This run uses the ASAP7 PDK with modified .lib files. The gates' delay, capacitance and power values were changed, so the results differ from those of the original ASAP7. The other PDK files (.lef, .gds, wire RC) are unchanged.

$ cat src/rtl/apb_slave_regfile.sv
// APB3 completer with a NUM_REGS x DATA_W register file, programmable wait states,
// pslverr on misaligned/out-of-range accesses and a one-cycle write notification.
module apb_slave_regfile #(
    parameter int                ADDR_W      = 32,
    parameter int                DATA_W      = 32,
    parameter int                NUM_REGS    = 8,
    parameter logic [ADDR_W-1:0] BASE_ADDR   = '0,
    parameter int                WAIT_STATES = 0,
    localparam int               IDX_W       = (NUM_REGS > 1) ? $clog2(NUM_REGS) : 1
) (
    input  logic                       i_clk,
    input  logic                       i_rst_n,
    input  logic                       i_psel,
    input  logic                       i_penable,
    input  logic                       i_pwrite,
    input  logic [ADDR_W-1:0]          i_paddr,
    input  logic [DATA_W-1:0]          i_pwdata,
    output logic [DATA_W-1:0]          o_prdata,
    output logic                       o_pready,
    output logic                       o_pslverr,
    output logic                       o_wr_valid,
    output logic [IDX_W-1:0]           o_wr_addr,
    output logic [DATA_W-1:0]          o_wr_data,
    output logic [NUM_REGS*DATA_W-1:0] o_regs_flat
);

    localparam int          BYTES     = DATA_W / 8;
    localparam int          SHIFT     = $clog2(BYTES);
    localparam logic [3:0]  WS        = 4'(WAIT_STATES);
    localparam logic        ZERO_WAIT = (WAIT_STATES == 0);

    typedef enum logic {
        IDLE,
        ACCESS
    } state_t;

    state_t              r_state, w_state_nxt;
    logic                r_write, w_write_nxt;
    logic [IDX_W-1:0]    r_idx, w_idx_nxt;
    logic                r_err, w_err_nxt;
    logic [3:0]          r_cnt, w_cnt_nxt;
    logic                r_pready, w_pready_nxt;
    logic                r_pslverr, w_pslverr_nxt;
    logic [DATA_W-1:0]   r_prdata, w_prdata_nxt;
    logic                w_commit;
    logic                r_wr_valid;
    logic [IDX_W-1:0]    r_wr_addr;
    logic [DATA_W-1:0]   r_wr_data;
    logic [DATA_W-1:0]   r_regs [NUM_REGS];

    logic [ADDR_W-1:0]   w_off;
    logic [ADDR_W-1:0]   w_word;
    logic                w_err;
    logic [IDX_W-1:0]    w_idx;
    logic [DATA_W-1:0]   w_rd;

    // Offset wraps modulo 2^ADDR_W, so addresses below BASE_ADDR land far out of range.
    assign w_off  = i_paddr - BASE_ADDR;
    assign w_word = w_off >> SHIFT;
    assign w_err  = (|(w_off & ADDR_W'(BYTES - 1))) || (w_word >= ADDR_W'(NUM_REGS));
    assign w_idx  = w_word[IDX_W-1:0];
    assign w_rd   = w_err ? '0 : r_regs[w_idx];

    always_ff @(posedge i_clk or negedge i_rst_n) begin
        if (!i_rst_n) begin
            r_state <= IDLE;
        end else begin
            r_state <= w_state_nxt;
        end
    end

    always_comb begin
        w_state_nxt   = r_state;
        w_write_nxt   = r_write;
        w_idx_nxt     = r_idx;
        w_err_nxt     = r_err;
        w_cnt_nxt     = r_cnt;
        w_pready_nxt  = r_pready;
        w_pslverr_nxt = r_pslverr;
        w_prdata_nxt  = r_prdata;
        w_commit      = 1'b0;
        case (r_state)
            IDLE: begin
                if (i_psel && !i_penable) begin
                    w_write_nxt   = i_pwrite;
                    w_idx_nxt     = w_idx;
                    w_err_nxt     = w_err;
                    w_cnt_nxt     = WS;
                    w_pready_nxt  = ZERO_WAIT;
                    w_pslverr_nxt = w_err & ZERO_WAIT;
                    w_prdata_nxt  = i_pwrite ? '0 : w_rd;
                    w_state_nxt   = ACCESS;
                end
            end
            ACCESS: begin
                if (!i_psel || !i_penable) begin
                    w_pready_nxt  = 1'b0;
                    w_pslverr_nxt = 1'b0;
                    w_prdata_nxt  = '0;
                    w_state_nxt   = IDLE;
                end else if (r_pready) begin
                    w_commit      = r_write && !r_err;
                    w_pready_nxt  = 1'b0;
                    w_pslverr_nxt = 1'b0;
                    w_prdata_nxt  = '0;
                    w_state_nxt   = IDLE;
                end else begin
                    w_cnt_nxt = r_cnt - 4'd1;
                    if (r_cnt == 4'd1) begin
                        w_pready_nxt  = 1'b1;
                        w_pslverr_nxt = r_err;
                    end
                end
            end
            default: w_state_nxt = IDLE;
        endcase
    end

    always_ff @(posedge i_clk or negedge i_rst_n) begin
        if (!i_rst_n) begin
            r_write    <= 1'b0;
            r_idx      <= '0;
            r_err      <= 1'b0;
            r_cnt      <= '0;
            r_pready   <= 1'b0;
            r_pslverr  <= 1'b0;
            r_prdata   <= '0;
            r_wr_valid <= 1'b0;
            r_wr_addr  <= '0;
            r_wr_data  <= '0;
        end else begin
            r_write    <= w_write_nxt;
            r_idx      <= w_idx_nxt;
            r_err      <= w_err_nxt;
            r_cnt      <= w_cnt_nxt;
            r_pready   <= w_pready_nxt;
            r_pslverr  <= w_pslverr_nxt;
            r_prdata   <= w_prdata_nxt;
            r_wr_valid <= w_commit;
            if (w_commit) begin
                r_wr_addr <= r_idx;
                r_wr_data <= i_pwdata;
            end
        end
    end

    // Write data is sampled at the completion edge, not at setup.
    always_ff @(posedge i_clk or negedge i_rst_n) begin
        if (!i_rst_n) begin
            for (int i = 0; i < NUM_REGS; i++) begin
                r_regs[i] <= '0;
            end
        end else if (w_commit) begin
            r_regs[r_idx] <= i_pwdata;
        end
    end

    for (genvar gi = 0; gi < NUM_REGS; gi++) begin : g_flat
        assign o_regs_flat[gi*DATA_W +: DATA_W] = r_regs[gi];
    end

    assign o_prdata   = r_prdata;
    assign o_pready   = r_pready;
    assign o_pslverr  = r_pslverr;
    assign o_wr_valid = r_wr_valid;
    assign o_wr_addr  = r_wr_addr;
    assign o_wr_data  = r_wr_data;

endmodule

$ cat config.mk
export PLATFORM = asap7
export DESIGN_NAME = apb_slave_regfile
export DESIGN_NICKNAME = d
export VERILOG_FILES = /design/src/rtl/apb_slave_regfile.sv
export SDC_FILE = /design/constraint.sdc
export NUM_CORES = 1
export LEC_CHECK = 0
export BC_NLDM_LIB_FILES = /design/modified/asap7sc7p5t_AO_RVT_FF_nldm_211120.lib /design/modified/asap7sc7p5t_INVBUF_RVT_FF_nldm_220122.lib /design/modified/asap7sc7p5t_OA_RVT_FF_nldm_211120.lib /design/modified/asap7sc7p5t_SIMPLE_RVT_FF_nldm_211120.lib /design/modified/asap7sc7p5t_SEQ_RVT_FF_nldm_220123.lib
export BUFFER_PORTS_ARGS = -buffer_cell BUFx2_ASAP7_75t_R
export CAP_MARGIN = 25
export CORE_MARGIN = 1
export CORE_UTILIZATION = 50
export CORNER = BC
export CTS_CLUSTER_DIAMETER = 50
export CTS_CLUSTER_SIZE = 28
export DETAILED_ROUTE_END_ITERATION = 8
export PLACE_DENSITY = 0.81
export SYNTH_ARGS = -nofsm -noshare
export SYNTH_HDL_FRONTEND = slang
export SYNTH_SLANG_ARGS = --single-unit
$ cat constraint.sdc
# times in ps, capacitances in fF
create_clock -name i_clk -period 220 [get_ports i_clk]
set_clock_uncertainty 20 [all_clocks]
set_input_delay 11 -clock i_clk [delete_from_list [all_inputs] [get_ports i_clk]]
set_output_delay 11 -clock i_clk [all_outputs]
set_load 2 [all_outputs]
$ cat asap7_excerpts/config.mk
# From asap7/config.mk (excerpt)
# A value set with ?= is a default, which the design's own settings replace.
export DONT_USE_CELLS          = *x1p*_ASAP7* *xp*_ASAP7*
export DONT_USE_CELLS          += SDF* ICG*
export MIN_ROUTING_LAYER       ?= M2
export MIN_CLK_ROUTING_LAYER   ?= M4
export MAX_ROUTING_LAYER       ?= M7
$ cat asap7_excerpts/tech.lef
# From asap7/lef/asap7_tech_1x_201209.lef (excerpt)
LAYER M2
  TYPE ROUTING ;
  DIRECTION HORIZONTAL ;
  WIDTH 0.018 ;
  PITCH 0.045 0.036 ;
END M2
LAYER M3
  TYPE ROUTING ;
  DIRECTION VERTICAL ;
  PITCH 0.036 ;
  WIDTH 0.018 ;
END M3
LAYER M4
  TYPE ROUTING ;
  DIRECTION HORIZONTAL ;
  PITCH 0.048 ;
  WIDTH 0.024 ;
END M4
LAYER M5
  TYPE ROUTING ;
  DIRECTION VERTICAL ;
  PITCH 0.048 ;
  WIDTH 0.024 ;
END M5
LAYER M6
  TYPE ROUTING ;
  DIRECTION HORIZONTAL ;
  PITCH 0.064 ;
  WIDTH 0.032 ;
END M6
LAYER M7
  TYPE ROUTING ;
  DIRECTION VERTICAL ;
  PITCH 0.064 ;
  WIDTH 0.032 ;
  TYPE ROUTING ;
  DIRECTION VERTICAL ;
END M7
# From asap7/lef/asap7sc7p5t_28_R_1x_220121a.lef (excerpt)
SITE asap7sc7p5t
  CLASS CORE ;
  SIZE 0.054 BY 0.270 ;
END asap7sc7p5t
$ cat asap7_excerpts/setRC.tcl
# From asap7/setRC.tcl (excerpt)
# Resistance in kohm and capacitance in fF, per um of wire. Final timing uses extracted values instead.
set_layer_rc -layer M2 -resistance 4.62311E-02 -capacitance 1.84542E-01
set_layer_rc -layer M3 -resistance 3.63251E-02 -capacitance 1.53955E-01
set_layer_rc -layer M4 -resistance 2.03083E-02 -capacitance 1.89434E-01
set_layer_rc -layer M5 -resistance 1.93005E-02 -capacitance 1.71593E-01
set_layer_rc -layer M6 -resistance 1.18619E-02 -capacitance 1.76146E-01
set_layer_rc -layer M7 -resistance 1.25311E-02 -capacitance 1.47030E-01
set_wire_rc -signal -resistance 3.23151E-02 -capacitance 1.73323E-01
set_wire_rc -clock -resistance 5.13971E-02 -capacitance 1.44549E-01
$ cat asap7_excerpts/modified/cells.lib
/* modified .lib: these are not the original PDK's values */
/* Excerpt of the modified library that the flow read. It holds, for a selection of cell families,
   the type with the most instances after synthesis. Some cells of the worst setup path after
   synthesis are included. Some of that path's arcs have their delay table, with only the index
   points near the path's slews and loads. Of an arc's conditions, only those that set its delay on
   the path are kept. The other tables are samples, cut to their first index points. Units and
   nominal conditions, the same in each file, are given once. Everything else is left out. */
/* /design/modified/asap7sc7p5t_AO_RVT_FF_nldm_211120.lib (modified) */
library (asap7sc7p5t_AO_RVT_FF_nldm_211120) {
  delay_model : table_lookup;
  capacitive_load_unit (1,ff);
  leakage_power_unit : "1pW";
  time_unit : "1ps";
  voltage_unit : "1V";
  nom_voltage : 0.77;
  lu_table_template (delay_template_7x7_x1) {
    variable_1 : input_net_transition;
    variable_2 : total_output_net_capacitance;
  }
  cell (AO21x1_ASAP7_75t_R) {
    area : 0.08748;
    leakage_power () {
      value : 142.706;
    }
    pin (Y) {
      direction : output;
      function : "(A1 * A2) + (B)";
      timing () {
        related_pin : "A1";
        timing_sense : positive_unate;
        timing_type : combinational;
        cell_rise (delay_template_7x7_x1) {
          index_1 ("5, 10");
          index_2 ("0.72, 1.44");
          values ( \
            "9.35218, 11.0775", \
            "10.0181, 11.7462" \
          );
        }
      }
    }
    pin (A1) {
      direction : input;
      capacitance : 0.551807;
    }
    pin (A2) {
      direction : input;
      capacitance : 0.564414;
    }
    pin (B) {
      direction : input;
      capacitance : 0.564672;
    }
  }
}
/* /design/modified/asap7sc7p5t_INVBUF_RVT_FF_nldm_220122.lib (modified) */
library (asap7sc7p5t_INVBUF_RVT_FF_nldm_211120) {
  lu_table_template (delay_template_7x7_x1) {
    variable_1 : input_net_transition;
    variable_2 : total_output_net_capacitance;
  }
  cell (BUFx2_ASAP7_75t_R) {
    area : 0.0729;
    leakage_power () {
      value : 162.65;
    }
    pin (Y) {
      direction : output;
      function : "A";
      timing () {
        related_pin : "A";
        timing_sense : positive_unate;
        timing_type : combinational;
        cell_fall (delay_template_7x7_x1) {
          index_1 ("5, 10, 20");
          index_2 ("2.88, 5.76, 11.52");
          values ( \
            "11.0799, 13.7889, 18.7177", \
            "12.244, 14.9322, 19.8596", \
            "14.4694, 17.1595, 22.0569" \
          );
        }
      }
    }
    pin (A) {
      direction : input;
      capacitance : 0.502027;
    }
  }
  cell (INVx1_ASAP7_75t_R) {
    area : 0.04374;
    leakage_power () {
      value : 33.5947;
    }
    pin (Y) {
      direction : output;
      function : "!A";
      timing () {
        related_pin : "A";
        timing_sense : negative_unate;
        timing_type : combinational;
        cell_rise (delay_template_7x7_x1) {
          index_1 ("20, 40");
          index_2 ("1.44, 2.88, 5.76");
          values ( \
            "11.5546, 16.0743, 23.6779", \
            "15.3862, 21.4407, 30.6086" \
          );
        }
      }
    }
    pin (A) {
      direction : input;
      capacitance : 0.629019;
    }
  }
}
/* /design/modified/asap7sc7p5t_OA_RVT_FF_nldm_211120.lib (modified) */
library (asap7sc7p5t_OA_RVT_FF_nldm_211120) {
  lu_table_template (delay_template_7x7_x1) {
    variable_1 : input_net_transition;
    variable_2 : total_output_net_capacitance;
  }
  power_lut_template (power_template_7x7_x1) {
    variable_1 : input_transition_time;
    variable_2 : total_output_net_capacitance;
  }
  cell (OA21x2_ASAP7_75t_R) {
    area : 0.10206;
    leakage_power () {
      value : 206.004;
    }
    pin (Y) {
      direction : output;
      function : "(A1 * B) + (A2 * B)";
      timing () {
        related_pin : "B";
        timing_sense : positive_unate;
        timing_type : combinational;
        when : "(A1 * !A2)";
        cell_rise (delay_template_7x7_x1) {
          index_1 ("5, 10, 20");
          index_2 ("1.44, 2.88, 5.76");
          values ( \
            "10.8678, 12.5769, 15.5106", \
            "11.4829, 13.191, 16.1249", \
            "12.6842, 14.3898, 17.3261" \
          );
        }
      }
      internal_power () {
        related_pin : "B";
        when : "(!A1 * A2)";
        rise_power (power_template_7x7_x1) {
          index_1 ("5, 10");
          index_2 ("1.44, 2.88");
          values ( \
            "0.121605, 0.127233", \
            "0.118301, 0.123555" \
          );
        }
      }
    }
    pin (A1) {
      direction : input;
      capacitance : 0.537971;
    }
    pin (A2) {
      direction : input;
      capacitance : 0.564186;
    }
    pin (B) {
      direction : input;
      capacitance : 0.553599;
    }
  }
}
/* /design/modified/asap7sc7p5t_SIMPLE_RVT_FF_nldm_211120.lib (modified) */
library (asap7sc7p5t_SIMPLE_RVT_FF_nldm_250407) {
  lu_table_template (delay_template_7x7) {
    variable_1 : input_net_transition;
    variable_2 : total_output_net_capacitance;
  }
  power_lut_template (power_template_7x7) {
    variable_1 : input_transition_time;
    variable_2 : total_output_net_capacitance;
  }
  cell (AND2x2_ASAP7_75t_R) {
    area : 0.08748;
    cell_leakage_power : 160.846;
    leakage_power () {
      value : 160.846;
    }
    pin (Y) {
      direction : output;
      function : "(A * B)";
      timing () {
        related_pin : "A";
        timing_sense : positive_unate;
        timing_type : combinational;
        cell_rise (delay_template_7x7) {
          index_1 ("5, 10");
          index_2 ("1.44, 2.88, 5.76");
          values ( \
            "9.08908, 10.6454, 13.3301", \
            "9.69575, 11.2506, 13.9317" \
          );
        }
      }
    }
    pin (A) {
      direction : input;
      capacitance : 0.51463;
    }
    pin (B) {
      direction : input;
      capacitance : 0.52508;
    }
  }
  cell (NAND2x1_ASAP7_75t_R) {
    area : 0.08748;
    cell_leakage_power : 130.711;
    leakage_power () {
      value : 130.711;
    }
    pin (Y) {
      direction : output;
      function : "(!A) + (!B)";
      timing () {
        related_pin : "B";
        timing_sense : negative_unate;
        timing_type : combinational;
        cell_rise (delay_template_7x7) {
          index_1 ("5, 10");
          index_2 ("0.72, 1.44");
          values ( \
            "4.48532, 5.9847", \
            "5.61879, 7.1398" \
          );
        }
      }
      internal_power () {
        related_pin : "B";
        rise_power (power_template_7x7) {
          index_1 ("5, 10, 20");
          index_2 ("0.72, 1.44");
          values ( \
            "0.137266, 0.150076", \
            "0.125194, 0.136309", \
            "0.120927, 0.127576" \
          );
        }
      }
    }
    pin (A) {
      direction : input;
      capacitance : 0.917133;
    }
    pin (B) {
      direction : input;
      capacitance : 0.918467;
    }
  }
  cell (NOR2x1_ASAP7_75t_R) {
    area : 0.08748;
    cell_leakage_power : 38.5332;
    leakage_power () {
      value : 38.5332;
    }
    pin (Y) {
      direction : output;
      function : "(!A * !B)";
      timing () {
        related_pin : "A";
        timing_sense : negative_unate;
        timing_type : combinational;
        cell_rise (delay_template_7x7) {
          index_1 ("5, 10, 20");
          index_2 ("0.72, 1.44");
          values ( \
            "4.1873, 5.35312", \
            "4.93943, 6.14246", \
            "5.90842, 7.34275" \
          );
        }
      }
    }
    pin (A) {
      direction : input;
      capacitance : 1.25286;
    }
    pin (B) {
      direction : input;
      capacitance : 1.26982;
    }
  }
  cell (OR3x1_ASAP7_75t_R) {
    area : 0.08748;
    cell_leakage_power : 123.043;
    leakage_power () {
      value : 123.043;
    }
    pin (Y) {
      direction : output;
      function : "(A) + (B) + (C)";
    }
    pin (A) {
      direction : input;
      capacitance : 0.764823;
    }
    pin (B) {
      direction : input;
      capacitance : 0.717429;
    }
    pin (C) {
      direction : input;
      capacitance : 0.756134;
    }
  }
  cell (OR5x1_ASAP7_75t_R) {
    area : 0.11664;
    pin (Y) {
      direction : output;
      function : "(A) + (B) + (C) + (D) + (E)";
      timing () {
        related_pin : "D";
        timing_sense : positive_unate;
        timing_type : combinational;
        cell_fall (delay_template_7x7) {
          index_1 ("10, 20");
          index_2 ("0.72, 1.44");
          values ( \
            "22.0447, 24.2365", \
            "23.1854, 25.3772" \
          );
        }
      }
    }
    pin (A) {
      direction : input;
      capacitance : 0.663788;
    }
    pin (B) {
      direction : input;
      capacitance : 0.611299;
    }
    pin (C) {
      direction : input;
      capacitance : 0.608955;
    }
    pin (D) {
      direction : input;
      capacitance : 0.60943;
    }
    pin (E) {
      direction : input;
      capacitance : 0.657129;
    }
  }
  cell (TIEHIx1_ASAP7_75t_R) {
    area : 0.04374;
    cell_leakage_power : 1.1243;
    leakage_power () {
      value : 1.1243;
    }
    pin (H) {
      direction : output;
      function : "1";
    }
  }
  cell (XNOR2x2_ASAP7_75t_R) {
    area : 0.16038;
    cell_leakage_power : 236.178;
    leakage_power () {
      value : 236.178;
    }
    pin (Y) {
      direction : output;
      function : "(A * B) + (!A * !B)";
      timing () {
        related_pin : "A";
        timing_sense : non_unate;
        timing_type : combinational;
        cell_rise (delay_template_7x7) {
          index_1 ("5, 10, 20");
          index_2 ("1.44, 2.88");
          values ( \
            "18.8691, 20.9325", \
            "19.9205, 21.9888", \
            "21.7607, 23.8263" \
          );
        }
      }
    }
    pin (A) {
      direction : input;
      capacitance : 1.158;
    }
    pin (B) {
      direction : input;
      capacitance : 1.08534;
    }
  }
}
/* /design/modified/asap7sc7p5t_SEQ_RVT_FF_nldm_220123.lib (modified) */
library (asap7sc7p5t_SEQ_RVT_FF_nldm_220123) {
  lu_table_template (delay_template_7x7) {
    variable_1 : input_net_transition;
    variable_2 : total_output_net_capacitance;
  }
  power_lut_template (passive_power_template_7x1) {
    variable_1 : input_transition_time;
  }
  cell (DFFASRHQNx1_ASAP7_75t_R) {
    area : 0.37908;
    leakage_power () {
      value : 245.966;
    }
    pin (QN) {
      direction : output;
      function : "IQN";
      timing () {
        related_pin : "CLK";
        timing_sense : non_unate;
        timing_type : rising_edge;
        cell_fall (delay_template_7x7) {
          index_1 ("5, 10");
          index_2 ("1.44, 2.88");
          values ( \
            "45.698, 52.835", \
            "47.435, 54.5728" \
          );
        }
      }
    }
    pin (CLK) {
      direction : input;
      capacitance : 0.568562;
      internal_power () {
        when : "(!D * !RESETN * !SETN * !QN)";
        rise_power (passive_power_template_7x1) {
          index_1 ("5, 10");
          values ( \
            "0.264255, 0.260431" \
          );
        }
      }
    }
    pin (D) {
      direction : input;
      capacitance : 0.704475;
    }
    pin (RESETN) {
      direction : input;
      capacitance : 0.907287;
    }
    pin (SETN) {
      direction : input;
      capacitance : 1.31584;
    }
    ff (IQN,IQNN) {
      clear : "!SETN";
      clocked_on : "CLK";
      next_state : "!D";
      preset : "!RESETN";
    }
  }
}
(results with the modified .lib)
* After elaboration in Yosys (flattened, before gate mapping)
Index checks and enable logic that the tools add are counted.
Widths: inputs -> output; s select.
** Word-level totals
- Logic and storage cells :: 79
- Bits of input ports :: 69
- Flip-flop bits (word level) :: 336
- Output and inout bits :: 326
** Operators by class
- Bitwise operators :: 3
- Muxes and demuxes :: 33
- Eq/ne operators :: 6
- Reduce and logical (&&, ||, !) cells :: 13
- Add/subtract/negate cells :: 1
- Magnitude comparators :: 4
** Operators by type and width (number)
- $bwmux 256 :: 1
- $mux 32 :: 8
- $bmux 32 s3 :: 1
- $demux 32 s3 :: 1
- $pmux 32 s2 :: 1
- $ge 30x4->1 const B :: 1
- $mux 1 :: 14
- $mux 4 :: 3
- $ge 4x4->1 const B :: 2
- $not 3->4 :: 2
- $pmux 4 s2 :: 1
- $ne 2x2->1 const B :: 3
- $pmux 1 s2 :: 3
- $reduce_and 2->1 :: 3
- $eq 4x1->1 const B :: 1
- $lt 4x1->1 const B :: 1
- $ne 4x1->1 const B :: 1
- $sub 4x1->4 const B :: 1
- $logic_and 1x1->1 :: 3
- $logic_not 1->1 :: 3
- $ne 3x1->1 const B :: 1
- $reduce_and 3->1 :: 1
- $logic_or 1x1->1 :: 2
- $reduce_or 2->1 :: 1
- $not 1->1 :: 1

* Depth between registers and ports, before layout
- Depth after elaboration :: 8
- Gate-level depth with buffers :: 9
- Gate-level depth less buffers :: 5

* Worst setup path before layout
OpenSTA, ideal clock, no wires.
- Kind :: reg2reg
- Start :: reg r_pready, in the netlist o_pready
- End :: reg r_regs (netlist bit o_regs_flat[99])
- Period minus slack after synthesis :: 186.3 ps
- Data required time :: 183.6 ps
- Cell stages (with the launch flop) :: 9
- Data arrival time :: 150.0 ps
- Path buffers :: 3
- Slack :: 33.7 ps
- Path through :: DFFASRHQNx1 INVx1 NAND2x1 BUFx2 OR5x1 BUFx6f BUFx12f NAND2x1 OA21x2
** On the way
- Word-level cells in the longest chain between the ends :: 3
** RTL lines
- from (decl) :: RTL line 42 : logic r_pready, w_pready_nxt;
- from (signal assigned) :: RTL line 136 : r_pready <= w_pready_nxt;
- $mux 1 :: RTL line 101 : end else if (r_pready) begin
- $mux 1 :: RTL line 96 : if (!i_psel || !i_penable) begin
- $mux 1 :: RTL line 82 : case (r_state)
- to (signal, indexed assignment) :: RTL line 154 : r_regs[r_idx] <= i_pwdata;
- to (decl) :: RTL line 49 : logic [DATA_W-1:0] r_regs [NUM_REGS];
No other way between the ends.
A chain may end at the register's enable or synchronous reset.

* Final worst setup path
- Start :: reg r_pready, in the netlist o_pready
- End :: reg r_regs (netlist bit o_regs_flat[148])
The elaborated chain is that of the path after synthesis.

* The excerpt's cells in the synthesized netlist
** Cells by type
- NAND2x1 :: number 357, area 31.230 um2
- INVx1 :: number 337, area 14.740 um2
- DFFASRHQNx1 :: number 336, area 127.371 um2
- OA21x2 :: number 235, area 23.984 um2
- BUFx2 :: number 112, area 8.165 um2
- AO21x1 :: number 69, area 6.036 um2
- OR3x1 :: number 68, area 5.949 um2
- NOR2x1 :: number 38, area 3.324 um2
- AND2x2 :: number 35, area 3.062 um2
- OR5x1 :: number 6, area 0.700 um2
- XNOR2x2 :: number 1, area 0.160 um2
- TIEHIx1 :: number 1, area 0.044 um2
- other types (16) :: number 235, area 28.329 um2
- all cells :: number 1830, area 253.094 um2

* Slew, load and delay along the worst setup path after synthesis
OpenSTA, ideal clock, no wires.
** Launch
- Kind :: reg2reg
- Launch clock arrival :: 0.0 ps
** Arc by arc
- DFFASRHQNx1 :: timing arc CLK -> QN, edge in and out rise -> fall, input slew 0.0 ps, fanout 3, load capacitance 1.68 fF, cell delay 45.2 ps
- INVx1 :: timing arc A -> Y, edge in and out fall -> rise, input slew 23.0 ps, fanout 3, load capacitance 3.48 fF, cell delay 18.5 ps
- NAND2x1 :: timing arc A -> Y, edge in and out rise -> fall, input slew 25.3 ps, fanout 3, load capacitance 1.72 fF, cell delay 7.7 ps
- BUFx2 :: timing arc A -> Y, edge in and out fall -> fall, input slew 11.1 ps, fanout 10, load capacitance 7.28 fF, cell delay 16.5 ps
- OR5x1 :: timing arc D -> Y, edge in and out fall -> fall, input slew 14.9 ps, fanout 1, load capacitance 1.16 fF, cell delay 23.9 ps
- BUFx6f :: timing arc A -> Y, edge in and out fall -> fall, input slew 9.8 ps, fanout 10, load capacitance 12.26 fF, cell delay 12.8 ps
- BUFx12f :: timing arc A -> Y, edge in and out fall -> fall, input slew 9.8 ps, fanout 10, load capacitance 9.18 fF, cell delay 10.5 ps
- NAND2x1 :: timing arc B -> Y, edge in and out fall -> rise, input slew 5.8 ps, fanout 1, load capacitance 0.55 fF, cell delay 4.3 ps
- OA21x2 :: timing arc B -> Y, edge in and out rise -> rise, input slew 9.7 ps, fanout 1, load capacitance 0.70 fF, cell delay 10.6 ps
** End of the path
- Data arrival time :: 150.0 ps
- Data required time :: 183.6 ps
- Slack :: 33.7 ps

(results with the modified .lib)
==> flow_metrics.tcl <==
set metrics [dict create \
    cts_resized 0 \
    grt_overflow 0 \
    stdcell_count 2942 \
    crit_path_max_incr_delay_ps 51 \
    vias_per_cell 7.15 \
    synth_cells 1830 \
    clock_latency_ps 45 \
    dp_hpwl_um 4740 \
    relSlewSlack_pct 67.0 \
    cts_root_buffer "BUFx8" \
    max_freq_ghz 4.48 \
    cp_cell_sequence "INVx1 > NAND2x1 > OR4x1 > BUFx6f > NAND2x1 > OA21x2 > BUFx2" \
    finalHoldViolCount 1 \
    nets 2847 \
    setup_tns_ps -4.19 \
    place_congestion 0.586 \
    status "finished, violations left" \
    post-synth-top-area-cell "DFFASRHQNx1" \
    setup_viol 2 \
    p_per_area_mw_per_mm2 11000 \
    ys_ff_latch 336 \
    grt_max_degree 61 \
    area_growth_pct 26.3 \
    synthAdderAreaFrac_pct 0 \
    first_iter_violations 521 \
    initial_utilization_pct 50.3 \
    netlist_top_cells_area "DFFASRHQNx1, NAND2x1, OA21x2, OA211x2, INVx1" \
    setup_ws_ps -3.04 \
    cp-start-kind "flop" \
    slew_viol_final 0 \
    wire_per_inst_um 2.38 \
    cts_tree "done" \
    htreeDepth 1 \
    ys_types 28 \
    min_path_type "in2reg" \
    synth_area_per_cell_um2 0.138 \
    fin_util_pct 63.5 \
    crit_type "reg2reg" \
    cpMostUsedCell "NAND2x1" \
    die-area_um2 600 \
    grt_pass1_vias 18830 \
    period_needed_ps 223 \
    worst_pin_slew_ps 105 \
    n_fill_cell 2344 \
    io-pin-count 395 \
    antenna_cells 0 \
    grt_pass1_wl_um 10500 \
    dpl.cell_count 2627 \
    cts.sinks 336 \
    io_buffers 394 \
    cts_made_buffers 15 \
    fin_area_um2 320 \
    synth.cell_area_um2 253 \
    crit_slowest_cell "DFFASRHQNx1" \
    critPathMaxFanout 32 \
    core-area_um2 503 \
    rsz0062_at_grt "false" \
    via_count 21021 \
    holdWs_ps -2.53 \
    cp-end-kind "flop" \
    synth_simple_gate_area_share_pct 18.4 \
    synth_compound_area_share_pct 19.5 \
    cts_buffer_depth 3 \
    clk_pin_slew_ps 20 \
    vdd_drop_max_v 0.00591 \
    fin_crit_sh_pct 101 \
    drive_gt1_share_pct 42.3 \
    synth_comb_area_leader "compound AO/OA/AOI/OAI gates" \
    yosysWarningCount 1 \
    maxCapViolations 0 \
    die_w_um 24.5 \
    post_synth_xor_area_fraction_pct 0.0634 \
    failed_checks "hold timing, setup timing" \
    grt_usage_pct 13.8 \
    wirelength_um 7000 \
    postPlaceCellArea_um2 293 \
    die_height_um 24.5 \
    seq_area_frac_synth_pct 50.3 \
    synth_top_area_share_pct 50.3 \
    p_leak_uw 0.305 \
    worstPathArrival_ps 232 \
    detail-route-antenna-nets 0 \
    dr.pass1.iters 5 \
    critPathBufInv 3 \
    critical-path-top-delay-family "simple AND/OR/NAND/NOR gates" \
    drcViolationCount 0 \
    required_ps 229 \
    rows 83 \
]
## per-layer routing
metal	track usage (%)	vias to the layer above	wire [µm]
M3	29.5	2044	3510
M2	31.6	11377	2110
M6	0	0	0
M4	3.91	261	1140
M7	0	-	0
M5	2.28	2	227
M1	-	7337	-
## state kept, by name (all words and copies together) (netlist names)
register     flops
o_regs_flat    256
o_prdata        32
o_wr_data       32
r_cnt            4
o_wr_addr        3
r_idx            3
o_pready         1
o_pslverr        1
o_wr_valid       1
r_err            1
r_state          1
r_write          1
## power by group
part	internal, µW	total, µW	switching, µW	leakage [µW]
Combinational	273	745	472	0.243
Sequential	1560	1660	93.3	0.0531
Clock	351	1120	771	0.00817
## cells in the mapped netlist
master	count
AND2x2	35
AND3x1	3
AND4x1	2
AO21x1	69
AO221x1	1
AO22x1	1
AO32x1	33
AOI21x1	2
BUFx12f	12
BUFx2	112
BUFx3	24
BUFx6f	9
DFFASRHQNx1	336
INVx1	337
INVx2	1
INVx3	1
NAND2x1	357
NOR2x1	38
NOR3x1	1
OA211x2	129
OA21x2	235
OR2x2	3
OR3x1	68
OR4x1	12
OR4x2	1
OR5x1	6
TIEHIx1	1
XNOR2x2	1
## cells in the final DEF (no fill, tap or decap), types with 2 or more instances in the layout
cell type and instances:
BUFx2 691, NAND2x1 357, INVx1 337, DFFASRHQNx1 336, TIEHIx1 336, OA21x2 235, OA211x2 129, AO21x1 69
OR3x1 68, NOR2x1 38, AND2x2 35, BUFx3 35, AO32x1 33, BUFx6f 25, BUFx16f 13, OR4x1 12
OR5x1 6, AND3x1 3, OR2x2 3, BUFx8 3, AOI21x1 2, AND4x1 2
## logic make-up after synthesis
group	after synthesis
compound gates	470
xor+xnor	1
buf+inv	496
flops	336
other cells	1
simple gates	526
## through the flow
step           setup slack (ps)  total power (µW)
3_5_place_dp               23.7              2340
6_report                  -3.04              3520
5_1_grt                    1.31              3630
3_3_place_gp               25.9              2330
4_1_cts                    12.3              3520
2_1_floorplan              33.7              2130
## final cells by class
class | instances | area, µm² | share of cell area [%]
tap | 166 | 4.84 | 1.51
inverter | 339 | 14.9 | 4.65
tie | 336 | 14.7 | 4.60
clock buffer | 15 | 4.37 | 1.37
multi-input combinational | 997 | 96.1 | 30.0
timing repair buffer | 753 | 57.5 | 18.0
sequential | 336 | 127 | 39.8
## timing repair
| action | CTS | global route |
|---|---|---|
| setup buffers | 0 | 0 |
| hold endpoints to repair | 668 | 4 |
| hold buffers | 296 | 3 |
## worst reg2reg max path, delay by kind of cell, from the launching register on
| family | cells | stage delay, ps |
|---|---|---|
| buffers and inverters | 3 | 38 |
| flip-flops | 1 | 51 |
| AO/OA/AOI/OAI | 1 | 11 |
| AND/OR/NAND/NOR | 3 | 86 |
## final timing paths
kind / start / to / slack, ps / cells past startpoint
min: i_pwdata[11] / o_regs_flat[171] / -3 / 8
min in group asynchronous: i_rst_n / o_wr_addr[1] / 9 / 9
max reg2reg: o_pready / o_regs_flat[148] / -3 / 7
max: o_pready / o_regs_flat[148] / -3 / 7
max in group asynchronous: i_rst_n / o_regs_flat[244] / 78 / 11
min reg2reg: o_regs_flat[161] / o_regs_flat[161] / 25 / 2
No activity file was read; power rests on OpenSTA's default activity.
